### config.mk
export PLATFORM = asap7
export DESIGN_NAME = freq_meter
export DESIGN_NICKNAME = d
export VERILOG_FILES = /design/src/rtl/freq_meter_pkg.sv /design/src/rtl/sync_edge_detect.sv /design/src/rtl/freq_meter.sv
export SDC_FILE = /design/constraint.sdc
export NUM_CORES = 1
export LEC_CHECK = 0
export ABC_AREA = 1
export BUFFER_PORTS_ARGS = -buffer_cell BUFx2_ASAP7_75t_R
export CAP_MARGIN = 20
export CORE_MARGIN = 1
export CORE_UTILIZATION = 50
export CORNER = BC
export DETAILED_ROUTE_END_ITERATION = 10
export HOLD_SLACK_MARGIN = 10.0
export PLACE_DENSITY = 0.75
export SLEW_MARGIN = 20
export SYNTH_ARGS = -nofsm -noshare
export SYNTH_HDL_FRONTEND = slang
export SYNTH_SLANG_ARGS = --single-unit
### constraint.sdc
# times in ps, capacitances in fF
create_clock -name clk_in -period 593 [get_ports clk_in]
set_input_delay 118.6 -clock clk_in [delete_from_list [all_inputs] [get_ports clk_in]]
set_output_delay 118.6 -clock clk_in [all_outputs]
set_load 5 [all_outputs]
### src/rtl/freq_meter_pkg.sv
// freq_meter_pkg: shared FSM state encoding, gate-length derivation and clog2 for the freq_meter slice.
package freq_meter_pkg;

    typedef enum logic [1:0] {IDLE, GATE, LATCH} state_e;

    function automatic int clog2(input int v);
        int r;
        r = 0;
        for (int x = v - 1; x > 0; x = x >> 1) r++;
        return (r < 1) ? 1 : r;
    endfunction

    function automatic int gate_cycles(input int clk_freq, input int gate_freq);
        return clk_freq / gate_freq;
    endfunction

endpackage

### src/rtl/sync_edge_detect.sv
// sync_edge_detect: multi-flop synchronizer for an asynchronous input with a registered rising-edge detector.
module sync_edge_detect #(
    parameter int SYNC_STAGES = 2
) (
    input  logic clk_in,
    input  logic rst,
    input  logic async_in,
    output logic level_out,
    output logic rise_pulse
);

    logic [SYNC_STAGES-1:0] sync_q;
    logic                   prev_q;

    always_ff @(posedge clk_in) begin
        if (rst) begin
            sync_q <= '0;
            prev_q <= 1'b0;
        end else begin
            sync_q <= {sync_q[SYNC_STAGES-2:0], async_in};
            prev_q <= sync_q[SYNC_STAGES-1];
        end
    end

    assign level_out  = sync_q[SYNC_STAGES-1];
    assign rise_pulse = level_out & ~prev_q;

endmodule

### src/rtl/freq_meter.sv
// freq_meter: gated frequency counter; counts synchronized rising edges of sig_in over a
// GATE_CYCLES window and publishes the count with a one-cycle valid strobe.
module freq_meter
    import freq_meter_pkg::*;
#(
    parameter int CLK_IN_FREQ = 50_000_000,
    parameter int GATE_FREQ   = 1000,
    parameter int COUNT_WIDTH = 32,
    parameter int SYNC_STAGES = 2
) (
    input  logic                   clk_in,
    input  logic                   rst,
    input  logic                   sig_in,
    input  logic                   enable,
    output logic [COUNT_WIDTH-1:0] freq_count,
    output logic                   freq_valid,
    output logic                   overflow,
    output logic                   busy
);

    localparam int GATE_CYCLES = gate_cycles(CLK_IN_FREQ, GATE_FREQ);
    localparam int TW = clog2(GATE_CYCLES);
    localparam int WW = clog2(SYNC_STAGES + 2);
    localparam logic [TW-1:0] LAST   = TW'(GATE_CYCLES - 1);
    localparam logic [WW-1:0] WARM_N = WW'(SYNC_STAGES + 1);

    state_e                 state_q;
    logic [TW-1:0]          timer_q;
    logic [COUNT_WIDTH-1:0] cnt_q, cnt_d, freq_count_q;
    logic                   ovf_flag_q, ovf_d, overflow_q, freq_valid_q, busy_q;
    logic [WW-1:0]          warm_q;
    logic                   rise, warm, sync_level_unused;

    sync_edge_detect #(.SYNC_STAGES(SYNC_STAGES)) u_sync (
        .clk_in     (clk_in),
        .rst        (rst),
        .async_in   (sig_in),
        .level_out  (sync_level_unused),
        .rise_pulse (rise)
    );

    // Warm-up keeps the synchronizer's post-reset fill from looking like an edge.
    assign warm = (warm_q == WARM_N);

    always_comb begin
        cnt_d = (rise && !(&cnt_q)) ? cnt_q + 1'b1 : cnt_q;
        ovf_d = ovf_flag_q | (rise & (&cnt_q));
    end

    always_ff @(posedge clk_in) begin
        if (rst) begin
            state_q      <= IDLE;
            timer_q      <= '0;
            cnt_q        <= '0;
            ovf_flag_q   <= 1'b0;
            warm_q       <= '0;
            freq_count_q <= '0;
            freq_valid_q <= 1'b0;
            overflow_q   <= 1'b0;
            busy_q       <= 1'b0;
        end else begin
            freq_valid_q <= 1'b0;
            if (!warm) warm_q <= warm_q + 1'b1;
            case (state_q)
                IDLE: begin
                    timer_q    <= '0;
                    cnt_q      <= '0;
                    ovf_flag_q <= 1'b0;
                    if (enable && warm) begin
                        state_q <= GATE;
                        busy_q  <= 1'b1;
                    end
                end
                GATE: begin
                    if (!enable) begin
                        state_q <= IDLE;
                        busy_q  <= 1'b0;
                    end else begin
                        cnt_q      <= cnt_d;
                        ovf_flag_q <= ovf_d;
                        timer_q    <= timer_q + 1'b1;
                        if (timer_q == LAST) state_q <= LATCH;
                    end
                end
                LATCH: begin
                    freq_count_q <= cnt_q;
                    overflow_q   <= ovf_flag_q;
                    freq_valid_q <= 1'b1;
                    timer_q      <= '0;
                    cnt_q        <= '0;
                    ovf_flag_q   <= 1'b0;
                    state_q      <= enable ? GATE : IDLE;
                    busy_q       <= enable;
                end
                default: state_q <= IDLE;
            endcase
        end
    end

    assign freq_count = freq_count_q;
    assign freq_valid = freq_valid_q;
    assign overflow   = overflow_q;
    assign busy       = busy_q;

endmodule

==> results of run 1 <==
## registers in the layout (all words and copies together) (netlist names), 2 cells and up
name,cells
u_sync.sync_q,2
timer_q,16
freq_count,32
state_q,2
warm_q,2
cnt_q,32
## per-layer routing
| layer | share of wire | vias up | global-route usage |
|---|---|---|---|
| M5 | 0.021 | 0 | 0.0246 |
| M3 | 0.48 | 181 | 0.157 |
| M1 | - | 2114 | - |
| M6 | 0 | 0 | 0 |
| M2 | 0.44 | 2790 | 0.194 |
| M4 | 0.061 | 29 | 0.0204 |
| M7 | 0 | - | 0 |
## stage by stage
| stage | power [uW] | cells | setup WS [ps] | area (um^2) | hold slack [ps] |
|---|---|---|---|---|---|
| 5_1_grt | 421 | 777 | 231 | 83.1 | 35.4 |
| 2_1_floorplan | 252 | 654 | 307 | 77.6 | 32.8 |
| 3_3_place_gp | 253 | 761 | 215 | 80.9 | 33.4 |
| 4_1_cts | 413 | 777 | 246 | 83.1 | 34.1 |
| 6_report | 412 | 777 | 243 | 83.1 | 33.7 |
| 3_5_place_dp | 253 | 761 | 212 | 80.9 | 33.9 |
## Yosys cell counts, drive strengths merged
library cell,n,area (um^2)
AOI211,2,0.350
AND3,12,1.05
BUF,21,2.04
INV,110,4.90
AO32,1,0.117
AND4,6,0.612
AOI21,51,5.95
XOR2,8,1.28
OR2,1,0.0875
AND2,13,1.14
NAND2,106,9.74
DFFHQN,91,26.5
OR3,1,0.0875
AO21,16,1.40
OAI21,18,2.10
OR4,5,0.510
NOR2,95,8.49
NAND3,15,2.41
OA21,75,7.65
NOR3,7,1.12
## worst register-to-register path, stage delays in order, from the launching register on
cell and delay [ps]:
DFFHQNx1 52, INVx2 28, NOR2x1 81, INVx1 133, OA21x2 48
## layout make-up
cell class,instances,area [um^2],area share
Inverter,110,4.90,0.0590
Clock buffer,15,2.04,0.0246
Timing Repair Buffer,38,2.77,0.0334
Clock inverter,1,0.102,0.00123
Multi-Input combinational cell,432,44.1,0.531
Sequential cell,91,26.5,0.319
Tap cell,90,2.62,0.0316
## how the worst max path moves through the flow
stage,cells after the start,endpoint,startpoint,slack (ps)
floorplan,9,cnt_q[1],enable,307
global placement,4,freq_count[31],rst,215
detailed placement,4,freq_count[29],rst,212
CTS,4,freq_count[10],state_q[0],246
global route,4,freq_count[6],state_q[0],231
finish,4,freq_count[4],state_q[0],243
## cell families (layout without fill, tap and decap cells)
logic type,count (synthesis),count (layout),synth area share
XOR/XNOR,8,8,0.0165
AO/OA/AOI/OAI,163,163,0.227
buffers and inverters,131,164,0.0895
AND/OR/NAND/NOR,261,261,0.325
flip-flops,91,91,0.342
## report_power, final
part	switching, uW	total, uW	internal [uW]	leakage, uW
logic	9.28	12.0	2.66	0.0348
clock network	79.4	169	89.1	0.00181
registers	0.810	231	231	0.0150
==> flow_summary.yaml, run 1 <==
floorplanning:
  die_w_um: 14.5
  core_um2: 151
  start_util: 0.514
  dieArea_um2: 209
  io_pins: 39
  die_h_um: 14.5
  num_rows: 45
clocking:
  clk_latency_ps: 49
  clkSinkCount: 91
  cts_buffers: 9
  ctsHoldBuffers: 0
  cts_tree: "built"
  ctsRootBufferMaster: "BUFx4"
  postCtsSetupBuffers: 0
  post_cts_resized: 0
  htree_num_levels: 3
  path_clk_slew_ps: 20
  cts_max_path_buffers: 2
pwr:
  power.leakage_uw: 0.0516
  vdd_drop_max_mv: 1.37
  power-per-cell-area_mw_per_mm2: 4960
yosys:
  synthesis.area_um2: 77.6
  synth_area_per_cell_um2: 0.119
  yosys_warnings: 1
  ys_types: 28
  ys_ff_latch: 91
  syn_inst: 654
  synth_nets: 658
  seq_area_frac_synth: 0.342
final_layout:
  final_core_util: 0.550
  layout_common_cells: "108 x INVx1, 98 x NAND2x1, 92 x NOR2x1"
  layout_commonest_cell: "INVx1"
  drive_above_1_share: 0.239
  diodes: 0
  areaGrowthSynthToFinish_pct: 7.09
  fill_cells: 799
  fin_nets: 686
worst_setup_path:
  critPathLaunchType: "flop"
  r2r_start: "state_q[0]"
  worst-setup-path-type: "flop to flop"
  slowest_stage: "INVx1"
  path_delay_family: "buffers and inverters"
  critical_path_required_ps: 634
  cp.arrival_ps: 390
  path_cells: "INVx2, NOR2x1, INVx1, OA21x2"
  regToRegSetupSlack_ps: 243
  slowest_delay_ps: 129
  crit_fanout: 36
  end_kind: "flop"
  ff2ff_path_depth: 4
  cp_num_buf_inv: 2
  reg2reg_to: "freq_count[4]"
worst_hold_path:
  hp-start: "u_sync.sync_q[0]"
  hold_depth: 1
  hold_end: "u_sync.sync_q[1]"
  holdCritPathClass: "flop to flop"
global_routing:
  grt-ovfl-total: 0
  grt_pass1_vias: 4858
  grt_pass1_wl_mm: 2.22
  track_usage: 0.0812
  grt_max_degree: 38
timing:
  post-route-period-util: 0.590
  grt_setup_unrepaired: "no"
  fmax_ghz: 2.86
  drv_slew: 0
  final_hold_viol_count: 0
  setup_tns_ps: 0
  tightest_slew_ps: 212
  relSlewSlack: 0.338
  setup_viol: 0
  skew_ps: 2.77
  min_period_ps: 350
route:
  wl_m3_um: 639
  avgViaCountPerCell: 6.58
  drt-total-wl_mm: 1.34
  drt_iter0_markers: 67
  ant_nets: 0
  drt-pass1-iter-count: 4
  drc_errors: 0
  wl_m2_um: 593
  wl_per_cell_um: 1.73
  wl_m4_um: 82
  route.vias.total: 5114
status:
  outcome: "finished, final reports clean"
placed_design:
  portBuffers: 38
  place_congestion: 0.558
  post-dp-hpwl_um: 993
flow_run:
  cap_violations: 0
(Power assumes the default switching activity.)
==> run 2, diff against run 1 <==
- PLACE_DENSITY: 0.75 -> 0.77
- clock period: 593 -> 285 ps (I/O delays scaled with it)
==> flow_summary.yaml, run 2 (synthesized netlist as in run 1, its figures left out) <==
status:
  outcome: "finished, final reports clean"
timing:
  skew_ps: 3.94
  relSlewSlack: 0.760
  drv_slew: 0
  final_hold_viol_count: 0
  grt_setup_unrepaired: "no"
  fmax_ghz: 4.07
  timing.hold.ws_ps: 16.7
  min_period_ps: 246
  post-route-period-util: 0.863
  tightest_slew_ps: 76.8
  setup_viol: 0
  finalWorstSetupSlack_ps: 39.2
  setup_tns_ps: 0
clocking:
  post_cts_resized: 0
  clkSinkCount: 91
  cts_buffers: 9
  cts_max_path_buffers: 2
  ctsRootBufferMaster: "BUFx4"
  path_clk_slew_ps: 21
  htree_num_levels: 3
  cts_tree: "built"
  postCtsSetupBuffers: 0
  clk_latency_ps: 50
  ctsHoldBuffers: 0
pwr:
  p_int_uw: 657
  vdd_drop_max_mv: 3.09
  clkPwrFrac: 0.405
  switching_share: 0.231
  combPwrFrac: 0.032
  total_power_uw: 855
  power-per-cell-area_mw_per_mm2: 10200
  power_frac_seq: 0.563
  p_switching_uw: 198
  power.leakage_uw: 0.0528
final_layout:
  fill_cells: 797
  layout_common_cells: "108 x INVx1, 98 x NAND2x1, 92 x NOR2x1"
  fin_nets: 695
  areaGrowthSynthToFinish_pct: 8.21
  layout_commonest_cell: "INVx1"
  diodes: 0
  final_cell_count_no_fill: 786
  drive_above_1_share: 0.249
worst_setup_path:
  end_kind: "flop"
  slowest_delay_ps: 54
  cp_num_buf_inv: 1
  critical_path_required_ps: 321
  worst-setup-path-type: "flop to flop"
  crit_fanout: 9
  slowest_stage: "DFFHQNx1"
  path_delay_family: "simple AND/OR/NAND/NOR gates"
  path_cells: "NOR2x1, NAND2x2, NOR2x2, NAND2x2, OAI21x1, BUFx3, NOR2x2, OAI21x1, AOI21x1"
  critPathLaunchType: "flop"
  cp.arrival_ps: 282
route:
  wl_per_cell_um: 1.76
  route.vias.total: 5210
  drt-pass1-iter-count: 4
  wl_m2_um: 562
  ant_nets: 0
  drt_iter0_markers: 93
  drc_errors: 0
  avgViaCountPerCell: 6.63
  wl_m4_um: 103
  wl_m3_um: 692
  drt-total-wl_mm: 1.39
placed_design:
  placedCellCount: 770
  place_ws_ps: 46.7
  place_congestion: 0.611
  portBuffers: 38
  post-dp-hpwl_mm: 1.04
global_routing:
  track_usage: 0.0826
  grt_max_degree: 36
  grt_pass1_wl_mm: 2.25
  grt_pass1_vias: 4920
  grt-ovfl-total: 0
flow_run:
  cap_violations: 0
floorplanning:
  die_h_um: 14.5
  dieArea_um2: 209
  die_w_um: 14.5
  num_rows: 45
  core_um2: 151
  start_util: 0.514
  io_pins: 39
worst_hold_path:
  holdCritPathClass: "primary input to flop"
[run 2: routing by layer]
metal	GRT usage	vias up	part of all wire
M6	0	0	0
M7	0	-	0
M5	0.0218	0	0.019
M3	0.172	219	0.50
M1	-	2132	-
M2	0.188	2820	0.41
M4	0.0189	39	0.074
[run 2: cell type report]
cell class / count / area (um^2) / share of cell area
well taps: 90 / 2.62 / 0.0313
inverters: 110 / 4.90 / 0.0584
flip-flops and latches: 91 / 26.5 / 0.316
multi-input cells: 432 / 44.1 / 0.525
clock inverters: 3 / 0.292 / 0.00347
clock buffers: 13 / 1.82 / 0.0217
repair buffers: 47 / 3.67 / 0.0438
[run 2: per-stage QoR]
stage	util	instance area, um^2
3_5_place_dp	0.542	81.8
3_3_place_gp	0.542	81.8
6_report	0.556	83.9
5_1_grt	0.556	83.9
2_1_floorplan	-	77.6
4_1_cts	0.556	83.9
[run 2: final timing paths]
check | from | slack, ps | endpoint | cells after the start
hold reg to reg | u_sync.sync_q[0] | 31 | u_sync.sync_q[1] | 1
hold / removal | sig_in | 17 | u_sync.sync_q[0] | 2
setup reg to reg | cnt_q[6] | 39 | cnt_q[30] | 9
setup / recovery | cnt_q[6] | 39 | cnt_q[30] | 9
[run 2: power groups by stage]
stage | Combinational, uW | Sequential [uW] | Clock [uW]
finish | 27.1 | 481 | 347
global route | 28.6 | 481 | 362
CTS | 27.4 | 481 | 349
detailed placement | 27.3 | 501 | 0
global placement | 26.9 | 501 | 0
floorplan | 24.2 | 501 | 0
==> run 3, diff against run 2 <==
- CELL_PAD_IN_SITES_DETAIL_PLACEMENT: not set -> 1
- CELL_PAD_IN_SITES_GLOBAL_PLACEMENT: not set -> 1
- CORE_UTILIZATION: 50 -> 43
- PLACE_DENSITY: 0.77 -> 0.83
==> flow_summary.yaml, run 3 (synthesized netlist as in run 1, its figures left out) <==
timing:
  skew_ps: 4.73
  post-route-period-util: 0.914
  min_period_ps: 260
  fmax_ghz: 3.84
  final_hold_viol_count: 0
  setup_viol: 0
  relSlewSlack: 0.730
  tightest_slew_ps: 86.3
  grt_setup_unrepaired: "no"
  setup_tns_ps: 0
  drv_slew: 0
final_layout:
  fin_nets: 695
  areaGrowthSynthToFinish_pct: 9.77
  layout_common_cells: "108 x INVx1, 98 x NAND2x1, 92 x NOR2x1"
  layout_commonest_cell: "INVx1"
  diodes: 0
  drive_above_1_share: 0.249
worst_setup_path:
  end_kind: "flop"
  critPathLaunchType: "flop"
  critical_path_required_ps: 332
  path_cells: "NOR2x1, NAND2x2, NOR2x2, NAND2x2, OAI21x1, NAND2x2, INVx6, NAND2x1, AOI21x1"
  path_delay_family: "simple AND/OR/NAND/NOR gates"
  slowest_delay_ps: 54
  regToRegSetupSlack_ps: 25
  slowest_stage: "DFFHQNx1"
  reg2reg_to: "cnt_q[17]"
  cp_num_buf_inv: 1
  crit_fanout: 25
  r2r_start: "cnt_q[6]"
  cp_common_cell: "NAND2x2"
  cp.arrival_ps: 308
  ff2ff_path_depth: 9
  worst-setup-path-type: "flop to flop"
route:
  drt-total-wl_mm: 1.55
  route.vias.total: 5177
  wl_m3_um: 815
  ant_nets: 0
  wl_m2_um: 635
  drt-pass1-iter-count: 2
  drc_errors: 0
  wl_m4_um: 72
  drt_iter0_markers: 71
  avgViaCountPerCell: 6.52
  wl_per_cell_um: 1.95
global_routing:
  grt_pass1_vias: 5225
  grt_pass1_wl_mm: 2.53
  grt_max_degree: 36
  track_usage: 0.0815
  grt-ovfl-total: 0
clocking:
  post_cts_resized: 0
  ctsHoldBuffers: 0
  cts_max_path_buffers: 2
  ctsRootBufferMaster: "BUFx4"
  cts_tree: "built"
  clkSinkCount: 91
  postCtsSetupBuffers: 0
  htree_num_levels: 3
  clk_latency_ps: 51
  path_clk_slew_ps: 24
  cts_buffers: 9
floorplanning:
  core_um2: 177
  dieArea_um2: 238
  start_util: 0.438
  io_pins: 39
  die_h_um: 15.4
  num_rows: 49
  die_w_um: 15.4
pwr:
  vdd_drop_max_mv: 4.80
  power.leakage_uw: 0.0535
  total_power_uw: 930
  power-per-cell-area_mw_per_mm2: 10900
flow_run:
  cap_violations: 0
placed_design:
  portBuffers: 38
  post-dp-hpwl_mm: 1.18
  place_congestion: 0.596
worst_hold_path:
  holdCritPathClass: "primary input to flop"
  hold_end: "u_sync.sync_q[0]"
  hold_depth: 2
  hp-start: "sig_in"
status:
  outcome: "finished, final reports clean"
==> run 3: routing by layer <==
layer | global-route usage | share of wire
M2 | 0.179 | 0.41
M3 | 0.177 | 0.53
M4 | 0.0196 | 0.047
M5 | 0.0156 | 0.015
M6 | 0 | 0
M7 | 0 | 0
==> run 3: final cells by class <==
type / instances / area, um^2
clock inverters: 4 / 0.860
repair buffers: 47 / 3.67
inverters: 110 / 4.90
fillers: 1221 / 92.0
clock buffers: 12 / 2.23
flip-flops and latches: 91 / 26.5
multi-input cells: 432 / 44.1
well taps: 98 / 2.86
==> run 3: how the worst max path moves through the flow <==
stage               slack (ps)  depth (start not counted)     start         to
floorplan                   45                         10  cnt_q[6]   cnt_q[1]
global placement            30                          9    enable  cnt_q[18]
detailed placement          25                          9    enable  cnt_q[19]
CTS                         29                          9  cnt_q[6]  cnt_q[17]
global route                16                          9  cnt_q[6]  cnt_q[17]
finish                      25                          9  cnt_q[6]  cnt_q[17]
==> run 3: per-stage QoR <==
stage          instance area, um^2  setup slack, ps  utilization  cells  hold WS (ps)
6_report                      85.1             24.6        0.481    794          15.0
2_1_floorplan                 77.6             45.3            -    654          32.8
5_1_grt                       85.1             16.2        0.481    794          12.5
4_1_cts                       85.1             29.1        0.481    794          12.9
3_5_place_dp                  82.1             25.0        0.463    778          33.6
3_3_place_gp                  82.1             29.5        0.463    778          32.9
==> run 3: power by group <==
part | leakage, uW | internal, uW | switching [uW] | total (uW)
clock | 0.00242 | 228 | 194 | 422
sequential | 0.0150 | 479 | 1.69 | 481
combinational | 0.0361 | 6.88 | 20.3 | 27.2
